## config.mk

```make
export PLATFORM = ihp-sg13g2
export DESIGN_NAME = store_merge_unit
export DESIGN_NICKNAME = d
export VERILOG_FILES = /design/src/rtl/store_merge_unit.sv
export SDC_FILE = /design/constraint.sdc
export NUM_CORES = 1
export LEC_CHECK = 0
export ABC_AREA = 0
export BUFFER_PORTS_ARGS = -buffer_cell sg13g2_buf_2
export CELL_PAD_IN_SITES_DETAIL_PLACEMENT = 0
export CELL_PAD_IN_SITES_GLOBAL_PLACEMENT = 2
export CORE_MARGIN = 30
export CORE_UTILIZATION = 36
export CTS_CLUSTER_DIAMETER = 40
export DETAILED_ROUTE_END_ITERATION = 12
export PLACE_DENSITY_LB_ADDON = 0.1
export SYNTH_ARGS = -nofsm -noshare
export SYNTH_HDL_FRONTEND = slang
export SYNTH_SLANG_ARGS = --single-unit
```

## constraint.sdc

```tcl
create_clock -name clk -period 2.45 [get_ports clk]
set_input_delay 0.245 -clock clk [delete_from_list [all_inputs] [get_ports clk]]
set_output_delay 0.245 -clock clk [all_outputs]
set_load 0.005 [all_outputs]
```

## src/rtl/store_merge_unit.sv

```systemverilog
// store_merge_unit: commits SB/SH/SW stores to a word-only data memory.
// Sub-word stores do a read-modify-write. Word stores write directly.
// Every output is a flop, so the memory port sees no combinational paths.
//
// state   | meaning
// --------+------------------------------------------------------------
// S_IDLE  | waiting for start; request fields latched on acceptance
// S_READ  | mem_rd_en high until mem_rvalid; old word merged with store data
// S_WRITE | mem_wr_en high with merged word until mem_wready
// S_DONE  | one-cycle done pulse after a successful store
// S_ERR   | one-cycle done + misalign_err pulse; memory never touched
module store_merge_unit #(
    parameter int ADDR_W     = 32,
    parameter int BIG_ENDIAN = 1
) (
    input  logic              clk,
    input  logic              rst_n,
    input  logic              start,
    input  logic [ADDR_W-1:0] addr,
    input  logic [31:0]       wdata,
    input  logic [1:0]        size,
    output logic              busy,
    output logic              done,
    output logic              misalign_err,
    output logic [ADDR_W-1:0] mem_addr,
    output logic              mem_rd_en,
    input  logic [31:0]       mem_rdata,
    input  logic              mem_rvalid,
    output logic              mem_wr_en,
    output logic [31:0]       mem_wdata,
    input  logic              mem_wready
);

    typedef enum logic [2:0] {
        S_IDLE,
        S_READ,
        S_WRITE,
        S_DONE,
        S_ERR
    } state_t;

    state_t            state_q, state_d;
    logic [ADDR_W-1:0] mem_addr_q, mem_addr_d;
    logic [31:0]       mem_wdata_q, mem_wdata_d;
    logic [15:0]       wdata_q, wdata_d;
    logic [1:0]        off_q, off_d;
    logic              half_q, half_d;
    logic              busy_q, busy_d;
    logic              done_q, done_d;
    logic              err_q, err_d;
    logic              rd_en_q, rd_en_d;
    logic              wr_en_q, wr_en_d;

    logic              illegal;
    logic [1:0]        lane;
    logic              half_upper;
    logic [31:0]       merged;

    // Request legality: size 11 is never valid, halves need even, words need 4-byte alignment.
    always_comb begin
        illegal = (size == 2'b11)
               || ((size == 2'b01) && addr[0])
               || ((size == 2'b10) && (addr[1:0] != 2'b00));
    end

    // Merge latched store data into the word returned by the read.
    always_comb begin
        merged     = mem_rdata;
        lane       = (BIG_ENDIAN != 0) ? (2'd3 - off_q) : off_q;
        half_upper = (BIG_ENDIAN != 0) ? ~off_q[1] : off_q[1];
        if (half_q) begin
            if (half_upper) merged[31:16] = wdata_q;
            else            merged[15:0]  = wdata_q;
        end else begin
            merged[{lane, 3'b000} +: 8] = wdata_q[7:0];
        end
    end

    // Next-state and next-output logic; outputs are computed one cycle ahead.
    always_comb begin
        state_d     = state_q;
        mem_addr_d  = mem_addr_q;
        mem_wdata_d = mem_wdata_q;
        wdata_d     = wdata_q;
        off_d       = off_q;
        half_d      = half_q;
        busy_d      = 1'b1;
        done_d      = 1'b0;
        err_d       = 1'b0;
        rd_en_d     = 1'b0;
        wr_en_d     = 1'b0;
        unique case (state_q)
            S_IDLE: begin
                busy_d = 1'b0;
                if (start) begin
                    busy_d     = 1'b1;
                    mem_addr_d = {addr[ADDR_W-1:2], 2'b00};
                    off_d      = addr[1:0];
                    half_d     = (size == 2'b01);
                    wdata_d    = wdata[15:0];
                    if (illegal) begin
                        state_d = S_ERR;
                        done_d  = 1'b1;
                        err_d   = 1'b1;
                    end else if (size == 2'b10) begin
                        state_d     = S_WRITE;
                        wr_en_d     = 1'b1;
                        mem_wdata_d = wdata;
                    end else begin
                        state_d = S_READ;
                        rd_en_d = 1'b1;
                    end
                end
            end
            S_READ: begin
                if (mem_rvalid) begin
                    state_d     = S_WRITE;
                    wr_en_d     = 1'b1;
                    mem_wdata_d = merged;
                end else begin
                    rd_en_d = 1'b1;
                end
            end
            S_WRITE: begin
                if (mem_wready) begin
                    state_d = S_DONE;
                    done_d  = 1'b1;
                end else begin
                    wr_en_d = 1'b1;
                end
            end
            S_DONE, S_ERR: begin
                state_d = S_IDLE;
                busy_d  = 1'b0;
            end
            default: begin
                state_d = S_IDLE;
                busy_d  = 1'b0;
            end
        endcase
    end

    // State and registered outputs; reset abandons any request in flight.
    always_ff @(posedge clk or negedge rst_n) begin
        if (!rst_n) begin
            state_q     <= S_IDLE;
            mem_addr_q  <= '0;
            mem_wdata_q <= '0;
            wdata_q     <= '0;
            off_q       <= '0;
            half_q      <= 1'b0;
            busy_q      <= 1'b0;
            done_q      <= 1'b0;
            err_q       <= 1'b0;
            rd_en_q     <= 1'b0;
            wr_en_q     <= 1'b0;
        end else begin
            state_q     <= state_d;
            mem_addr_q  <= mem_addr_d;
            mem_wdata_q <= mem_wdata_d;
            wdata_q     <= wdata_d;
            off_q       <= off_d;
            half_q      <= half_d;
            busy_q      <= busy_d;
            done_q      <= done_d;
            err_q       <= err_d;
            rd_en_q     <= rd_en_d;
            wr_en_q     <= wr_en_d;
        end
    end

    assign busy         = busy_q;
    assign done         = done_q;
    assign misalign_err = err_q;
    assign mem_addr     = mem_addr_q;
    assign mem_rd_en    = rd_en_q;
    assign mem_wr_en    = wr_en_q;
    assign mem_wdata    = mem_wdata_q;

endmodule
```

==> results of run 1 <==
-- layout make-up --
class                   count  share of cell area
inverters                  20              0.0104
repair buffers            223               0.184
clock inverters             7             0.00363
clock buffers              17              0.0714
multi-input cells         282               0.313
tie cells                   2             0.00138
flip-flops and latches     89               0.415
-- logic make-up (layout without fill, tap and decap cells) --
group | Yosys count | in the layout | synth area share
AND/OR/NAND/NOR | 97 | 97 | 0.105
multiplexers | 64 | 64 | 0.143
other | 1 | 2 | 0.000896
flip-flops | 89 | 89 | 0.538
buffers and inverters | 59 | 267 | 0.0547
AO/OA/AOI/OAI | 121 | 121 | 0.157
-- flip-flops by register name, indices dropped and copies added, names as in the netlist --
signal        count
mem_rd_en         1
mem_wdata        32
half_q            1
mem_addr         30
state_q           3
done              1
misalign_err      1
wdata_q          16
mem_wr_en         1
busy              1
off_q             2
-- power groups by stage --
| stage | sequential, uW | clock, uW | combinational, uW |
|---|---|---|---|
| after floorplan | 3120 | 0 | 1270 |
| after global placement | 3230 | 0 | 2020 |
| after detailed placement | 3240 | 0 | 2040 |
| after CTS | 3230 | 1470 | 2050 |
| after global routing | 3290 | 1530 | 2240 |
| final | 3210 | 1450 | 2000 |
-- stage by stage --
stage	cells	hold slack, ns	utilization
floorplan	432	0.282	-
global placement	616	0.287	0.441
detailed placement	616	0.290	0.441
CTS	640	0.114	0.477
global route	640	0.105	0.477
finish	640	0.136	0.477
-- Yosys cell counts --
master / instances
a21o_1: 16
a21oi_1: 34
a221oi_1: 16
a22oi_1: 18
and2_1: 9
buf_1: 23
buf_2: 12
buf_4: 4
dfrbpq_1: 89
inv_1: 20
mux2_1: 64
nand2_1: 6
nand2b_1: 19
nand3_1: 1
nand3b_1: 2
nor2_1: 22
nor2_2: 1
nor2b_1: 12
nor3_1: 21
nor4_2: 1
o21ai_1: 37
or2_1: 3
tielo: 1
-- worst reg2reg max path: stages (launching register included) --
cell and delay, ns:
dfrbpq_1 0.24, nor4_2 0.29, a22oi_1 0.34, buf_2 0.21, buf_1 0.12, buf_2 0.12
a21oi_1 0.08, a22oi_1 0.06
-- worst max-delay path by stage --
stage,start,to,cells past startpoint
floorplan,state_q[0],mem_wdata[24],7
global placement,addr[0],mem_wdata[29],9
detailed placement,addr[0],mem_wdata[29],9
global route,state_q[2],mem_wdata[28],7
CTS,state_q[2],mem_wdata[27],8
finish,state_q[2],mem_wdata[27],7
-- metal layers --
layer	vias to the layer above	routed length (um)
Metal1	2008	-
Metal2	1689	11400
Metal3	34	10700
Metal4	0	306
Metal5	-	0
==> impl_metrics.py, run 1 <==
metrics = {
    "detailed_routing": {
        "drt-wirelength-per-cell_um": 35.1,
        "drt_first_pass_iters": 4,
        "detail_route.vias_per_cell": 5.83,
        "antenna_violating_nets_post_route": 0,
        "drc_violation_count_after_routing": 0,
        "wirelength_mm": 22.4,
        "vias": 3731,
        "initial_detailed_routing_violation_count": 174,
    },
    "sta": {
        "fin_crit_sh": 0.640,
        "max_slew_margin": 0.849,
        "post-route-worst-setup-slack_ns": 0.881,
        "fin_skew_ns": 0.00146,
        "max_fanout_violation_count": 1,
        "tightest_slew_ns": 0.378,
        "setup_repair_after_global_routing_missed_its_margin": "false",
        "final_hold_viol_count": 0,
        "slew_violations": 0,
        "timing.fmax_mhz": 637,
        "timing.setup.tns_ns": 0,
        "min_period_ns": 1.57,
        "finalSetupViolCount": 0,
    },
    "global_routing": {
        "grt_antenna_before_repair": 0,
        "first_global_vias": 4215,
        "grt_max_degree": 17,
        "grt.metal3_usage": 0.116,
        "track_usage": 0.0679,
        "grt_pass1_wl_mm": 32.6,
        "grt.overflow.total": 0,
        "grt_most_used_layer": "Metal2",
        "grt_use_metal2": 0.158,
        "global_route.usage.metal4": 0.00167,
    },
    "critical_path": {
        "worstPathMaxFanout": 8,
        "cp.required_ns": 2.62,
        "maximum_single_stage_delay_on_the_critical_path_ns": 0.34,
        "worst_r2r_path_depth": 7,
        "critical_path.startpoint_type": "register",
        "regToRegSetupSlack_ns": 0.88,
        "r2r-end": "mem_wdata[27]",
        "worst_path_dominant_cell_family": "compound AO/OA/AOI/OAI gates",
        "cp_data_arrival_time_ns": 1.74,
        "slowest_stage": "a22oi_1",
        "timing_worst_setup_path_type": "reg -> reg",
        "cp.buffers_inverters": 3,
        "critPathCaptureType": "register",
        "timing.critical_path.cells": "nor4_2 > a22oi_1 > buf_2 > buf_1 > buf_2 > a21oi_1 > a22oi_1",
        "worstReg2RegStart": "state_q[2]",
    },
    "pwr": {
        "p_comb_frac": 0.300,
        "intPower_uw": 4940,
        "vdd.ir_drop.worst_uv": 6180,
        "power.static_leakage_uw": 0.785,
        "power_per_cell_area_mw_per_mm2": 634,
        "power.share.sequential": 0.482,
        "clockPowerShare": 0.218,
        "netSwitchingFraction": 0.257,
        "design_power_total_uw": 6660,
        "net_load_switching_power_uw": 1710,
    },
    "layout": {
        "layout.cells.most_common": "buf_2",
        "syn_to_final_growth_pct": 29.6,
        "insertedDiodeCount": 0,
        "post_route_cells_drive_above_1_share": 0.303,
        "final_cell_mix": "buf_2, dfrbpq_1, mux2_1, buf_1, o21ai_1",
        "final-seq-area_mm2": 0.00436,
        "total_area_of_multi_input_combinational_cells_mm2": 0.00329,
        "post_route_cell_area_mm2": 0.0105,
        "fillCellCount": 1321,
        "nNetsFinal": 738,
    },
    "placement": {
        "port_buffers": 169,
        "place_area_mm2": 0.00971,
        "place_ws_ns": 0.761,
        "routabilityCongestion": 0.576,
        "detailedPlacementHpwl_mm": 18.7,
    },
    "yosys": {
        "yosys.cell_types.count": 23,
        "netlist_top_cells_area": "dfrbpq_1, mux2_1, o21ai_1, a21oi_1, a221oi_1",
        "post_synth.cell_area_avg_um2": 18.8,
        "post_synthesis_instance_area_mm2": 0.00810,
        "synth-warning-count": 1,
        "netlist_instances": 431,
        "synth_seq_area_share": 0.538,
        "ys_ff_latch": 89,
        "synth_top_area_share": 0.538,
        "synthDominantAreaCellType": "dfrbpq_1",
    },
    "floorplanning": {
        "initial_cell_density_of_the_core": 0.368,
        "design.core.area_mm2": 0.0220,
        "pin_count": 172,
        "chipWidth_um": 210,
        "fp-row-count": 39,
        "tap-cell-count": 0,
        "fp.dieH_um": 210,
        "fp.dieArea_mm2": 0.0441,
    },
    "clocking": {
        "cts_made_buffers": 17,
        "cts.reportedPaths.clkPinSlew_ns": 0.03,
        "htree_num_levels": 4,
        "clock_tree_from_tritoncts": "built",
        "cts_repair_resize_count": 0,
        "worstSkewPairLatency_ns": 0.30,
        "postCtsSetupBuffers": 0,
        "cts_sinks": 89,
        "cts_root_buf": "buf_8",
        "cts_buffer_depth": 2,
        "cts.hold.buffers_added": 0,
    },
    "hold_path": {
        "hold_path_depth": 2,
        "hold-path-endpoint": "mem_rd_en",
        "worst_hold_path_type": "in -> reg",
        "worst_hold_startpoint": "mem_rvalid",
    },
    "outcome": {
        "failing_checks": "max-fanout violations",
        "run_status": "finished with violations",
    },
    "job": {
        "cap_violations": 0,
    },
}
Note: power is estimated with default switching activity, not from simulation.
==> inputs of run 2 (changes only) <==
- CORE_UTILIZATION: 36 -> 33
- clock period: 2.45 -> 1.5 ns (I/O delays scaled with it)
==> impl_metrics.py, run 2 (synthesis results as in run 1) <==
metrics = {
    "sta": {
        "post-route-worst-setup-slack_ns": 0.195,
        "min_period_ns": 1.31,
        "max_slew_margin": 0.840,
        "slew_violations": 0,
        "timing.setup.tns_ns": 0,
        "tightest_slew_ns": 0.402,
        "fin_skew_ns": 0.00514,
        "finalSetupViolCount": 0,
        "setup_repair_after_global_routing_missed_its_margin": "false",
        "fin_hold_ws_ns": 0.0363,
        "fin_crit_sh": 0.870,
        "timing.fmax_mhz": 766,
        "max_fanout_violation_count": 1,
        "final_hold_viol_count": 0,
    },
    "critical_path": {
        "cp.required_ns": 1.68,
        "timing_worst_setup_path_type": "reg -> reg",
        "worstPathMaxFanout": 8,
        "cp_data_arrival_time_ns": 1.49,
        "critPathCaptureType": "register",
        "critical_path.startpoint_type": "register",
    },
    "detailed_routing": {
        "initial_detailed_routing_violation_count": 149,
        "drt-wirelength-per-cell_um": 35.1,
        "detail_route.vias_per_cell": 5.83,
        "antenna_violating_nets_post_route": 0,
        "vias": 3808,
        "drc_violation_count_after_routing": 0,
        "wirelength_mm": 22.9,
        "drt_first_pass_iters": 4,
    },
    "placement": {
        "detailedPlacementHpwl_mm": 19.2,
        "place_area_mm2": 0.00985,
        "port_buffers": 169,
        "routabilityCongestion": 0.580,
        "place_ws_ns": 0.139,
    },
    "clocking": {
        "htree_num_levels": 4,
        "cts.hold.buffers_added": 0,
        "cts_sinks": 89,
        "cts.reportedPaths.clkPinSlew_ns": 0.03,
        "cts_repair_resize_count": 0,
        "cts_root_buf": "buf_8",
        "clock_tree_from_tritoncts": "built",
        "cts_buffer_depth": 2,
        "worstSkewPairLatency_ns": 0.30,
        "cts_made_buffers": 17,
        "postCtsSetupBuffers": 0,
    },
    "global_routing": {
        "grt_antenna_before_repair": 0,
        "grt.metal3_usage": 0.108,
        "track_usage": 0.0647,
        "first_global_vias": 4212,
        "grt_most_used_layer": "Metal2",
        "grt_max_degree": 17,
        "grt_pass1_wl_mm": 32.9,
        "grt.overflow.total": 0,
        "global_route.usage.metal4": 0,
        "grt_use_metal2": 0.155,
    },
    "pwr": {
        "power.static_leakage_uw": 0.913,
        "power_per_cell_area_mw_per_mm2": 1030,
        "design_power_total_uw": 11000,
        "vdd.ir_drop.worst_uv": 10700,
    },
    "outcome": {
        "failing_checks": "max-fanout violations",
        "run_status": "finished with violations",
    },
    "hold_path": {
        "worst_hold_path_type": "in -> reg",
    },
    "layout": {
        "post_route_cell_area_mm2": 0.0106,
        "largest_reg_flops": 32,
        "insertedDiodeCount": 0,
        "fillCellCount": 1482,
        "final_cell_mix": "buf_2, dfrbpq_1, mux2_1, buf_1, o21ai_1",
        "layout.cells.most_common": "buf_2",
        "nNetsFinal": 751,
        "syn_to_final_growth_pct": 31.4,
        "post_route_cells_drive_above_1_share": 0.309,
    },
    "floorplanning": {
        "pin_count": 172,
        "fp-row-count": 41,
        "fp.dieArea_mm2": 0.0469,
        "tap-cell-count": 0,
        "chipWidth_um": 217,
        "fp.dieH_um": 217,
        "design.core.area_mm2": 0.0242,
        "initial_cell_density_of_the_core": 0.335,
    },
    "job": {
        "cap_violations": 0,
    },
}
[run 2: final timing paths]
path | start | to | slack [ns] | cells after the start
setup / recovery | state_q[2] | mem_addr[11] | 0.19 | 5
hold / removal | addr[31] | mem_addr[31] | 0.04 | 2
setup reg to reg | state_q[2] | mem_addr[11] | 0.19 | 5
hold reg to reg | mem_wdata[30] | mem_wdata[30] | 0.29 | 2
max in group asynchronous | rst_n | wdata_q[10] | 0.95 | 3
min in group asynchronous | rst_n | mem_addr[12] | 0.10 | 1
[run 2: metrics by stage]
stage | std cells | util
3_5_place_dp | 629 | 0.408
3_3_place_gp | 629 | 0.408
2_1_floorplan | 432 | -
6_report | 653 | 0.440
5_1_grt | 653 | 0.440
4_1_cts | 653 | 0.440
[run 2: layout make-up]
cell class                      instances  area (um2)  share of cell area
Inverter                               20         109              0.0102
Timing Repair Buffer                  236        2080               0.196
Sequential cell                        89        4360               0.410
Clock buffer                           17         749              0.0704
Clock inverter                          7        38.1             0.00358
Multi-Input combinational cell        282        3290               0.309
Tie cell                                2        14.5             0.00136
[run 2: routing by layer]
metal | wire [um] | share of wire
Metal5 | 24 | 0.0010
Metal4 | 114 | 0.0050
Metal3 | 10600 | 0.46
Metal2 | 12200 | 0.53
[run 2: worst max-delay path, cell delays in order, from the launching register on]
cell	delay, ns
dfrbpq_1	0.24
nor4_2	0.17
buf_1	0.14
buf_1	0.19
buf_1	0.24
mux2_1	0.21
[run 2: power by group]
| group | switching [uW] | internal (uW) |
|---|---|---|
| Clock | 751 | 1610 |
| Sequential | 499 | 4750 |
| Combinational | 1580 | 1790 |
==> inputs of run 3 (changes only) <==
- BUFFER_PORTS_ARGS: -buffer_cell sg13g2_buf_2 -> -buffer_cell sg13g2_buf_4
==> impl_metrics.py, run 3 (synthesis results as in run 1) <==
metrics = {
    "outcome": {
        "run_status": "finished with violations",
        "failing_checks": "max-fanout violations",
    },
    "sta": {
        "min_period_ns": 1.34,
        "max_slew_margin": 0.837,
        "slew_violations": 0,
        "post-route-worst-setup-slack_ns": 0.158,
        "timing.setup.tns_ns": 0,
        "finalSetupViolCount": 0,
        "setup_repair_after_global_routing_missed_its_margin": "false",
        "final_hold_viol_count": 0,
        "max_fanout_violation_count": 1,
        "fin_crit_sh": 0.895,
        "timing.fmax_mhz": 745,
        "tightest_slew_ns": 0.408,
        "fin_skew_ns": 0.00191,
    },
    "detailed_routing": {
        "vias": 3851,
        "antenna_violating_nets_post_route": 0,
        "detail_route.vias_per_cell": 5.89,
        "drc_violation_count_after_routing": 0,
        "initial_detailed_routing_violation_count": 192,
        "drt-wirelength-per-cell_um": 35.7,
        "drt_first_pass_iters": 6,
        "wirelength_mm": 23.3,
    },
    "layout": {
        "layout.cells.most_common": "buf_4",
        "largest_reg_flops": 32,
        "fillCellCount": 1412,
        "syn_to_final_growth_pct": 42.5,
        "final_cell_mix": "buf_4, dfrbpq_1, mux2_1, buf_1, o21ai_1",
        "nNetsFinal": 752,
        "post_route_cells_drive_above_1_share": 0.301,
        "insertedDiodeCount": 0,
    },
    "floorplanning": {
        "fp.dieArea_mm2": 0.0469,
        "pin_count": 172,
        "initial_cell_density_of_the_core": 0.335,
        "chipWidth_um": 217,
        "tap-cell-count": 0,
        "design.core.area_mm2": 0.0242,
        "fp-row-count": 41,
        "fp.dieH_um": 217,
    },
    "clocking": {
        "cts.reportedPaths.clkPinSlew_ns": 0.03,
        "postCtsSetupBuffers": 0,
        "cts_buffer_depth": 2,
        "cts_repair_resize_count": 0,
        "worstSkewPairLatency_ns": 0.30,
        "clock_tree_from_tritoncts": "built",
        "cts_sinks": 89,
        "cts.hold.buffers_added": 0,
        "cts_root_buf": "buf_8",
        "htree_num_levels": 4,
        "cts_made_buffers": 17,
    },
    "critical_path": {
        "maximum_single_stage_delay_on_the_critical_path_ns": 0.25,
        "worst_r2r_path_depth": 7,
        "cp_data_arrival_time_ns": 1.52,
        "worstPathMaxFanout": 8,
        "worstReg2RegStart": "state_q[2]",
        "worst_path_dominant_cell_family": "simple AND/OR/NAND/NOR gates",
        "critical_path.startpoint_type": "register",
        "timing_worst_setup_path_type": "reg -> reg",
        "slowest_stage": "dfrbpq_1",
        "r2r-end": "mem_wdata[17]",
        "cp_common_cell": "buf_1",
        "cp.required_ns": 1.68,
        "cp.buffers_inverters": 2,
        "critPathCaptureType": "register",
        "timing.critical_path.cells": "nor2_2 > and2_1 > a22oi_1 > buf_1 > buf_1 > nor3_1 > a21o_1",
        "regToRegSetupSlack_ns": 0.16,
    },
    "placement": {
        "port_buffers": 169,
        "detailedPlacementHpwl_mm": 19.5,
        "routabilityCongestion": 0.576,
        "place_ws_ns": 0.116,
    },
    "global_routing": {
        "grt_pass1_wl_mm": 33.8,
        "grt.overflow.total": 0,
        "first_global_vias": 4296,
        "grt_antenna_before_repair": 0,
        "grt_max_degree": 17,
        "track_usage": 0.0661,
    },
    "hold_path": {
        "hold-path-endpoint": "mem_rd_en",
        "worst_hold_startpoint": "mem_rvalid",
        "worst_hold_path_type": "in -> reg",
        "hold_path_depth": 2,
    },
    "pwr": {
        "vdd.ir_drop.worst_uv": 6160,
        "power_per_cell_area_mw_per_mm2": 990,
        "power.static_leakage_uw": 0.882,
    },
    "job": {
        "cap_violations": 0,
    },
}
[run 3: cell count changes in the layout (fill, tap and decap cells not counted), sizes merged]
cell / previous run / this run
buf: 253 / 254
[run 3: worst max-delay path by stage]
stage                           from       endpoint  slack [ns]  cells past startpoint
final                     state_q[2]  mem_wdata[17]        0.16                      7
after global routing      state_q[2]  mem_wdata[17]        0.02                      7
after detailed placement     addr[0]  mem_wdata[17]        0.12                      8
after CTS                 state_q[2]  mem_wdata[17]        0.13                      7
after global placement       addr[0]   mem_wdata[7]        0.17                      8
after floorplan           state_q[0]  mem_wdata[24]        0.40                      7
[run 3: area by class of cell]
type / count / area [um2] / area share
Clock buffer: 17 / 749 / 0.0649
Clock inverter: 7 / 38.1 / 0.00330
Inverter: 20 / 109 / 0.00943
Multi-Input combinational cell: 282 / 3290 / 0.285
Sequential cell: 89 / 4360 / 0.378
Tie cell: 2 / 14.5 / 0.00126
Timing Repair Buffer: 237 / 2980 / 0.258
[run 3: power breakdown]
part           total [uW]  internal [uW]  switching (uW)
clock network        2350           1610             744
logic                3770           2180            1590
registers            5310           4750             558
[run 3: stage by stage]
step	area [um2]	instances	utilization	power (uW)	hold WS, ns
floorplan	8100	432	-	7180	0.231
finish	11500	654	0.477	11400	0.0331
global route	11500	654	0.477	12100	0.0157
CTS	11500	654	0.477	11600	0.0118
global placement	10800	630	0.445	9130	0.289
detailed placement	10800	630	0.445	9190	0.292
[run 3: metal layers]
| metal | track usage | up-vias | share of wire | routed length (um) |
|---|---|---|---|---|
| Metal1 | - | 2038 | - | - |
| Metal2 | 0.159 | 1747 | 0.53 | 12300 |
| Metal3 | 0.110 | 66 | 0.46 | 10800 |
| Metal4 | 0.000732 | 0 | 0.014 | 321 |
| Metal5 | 0 | - | 0 | 0 |
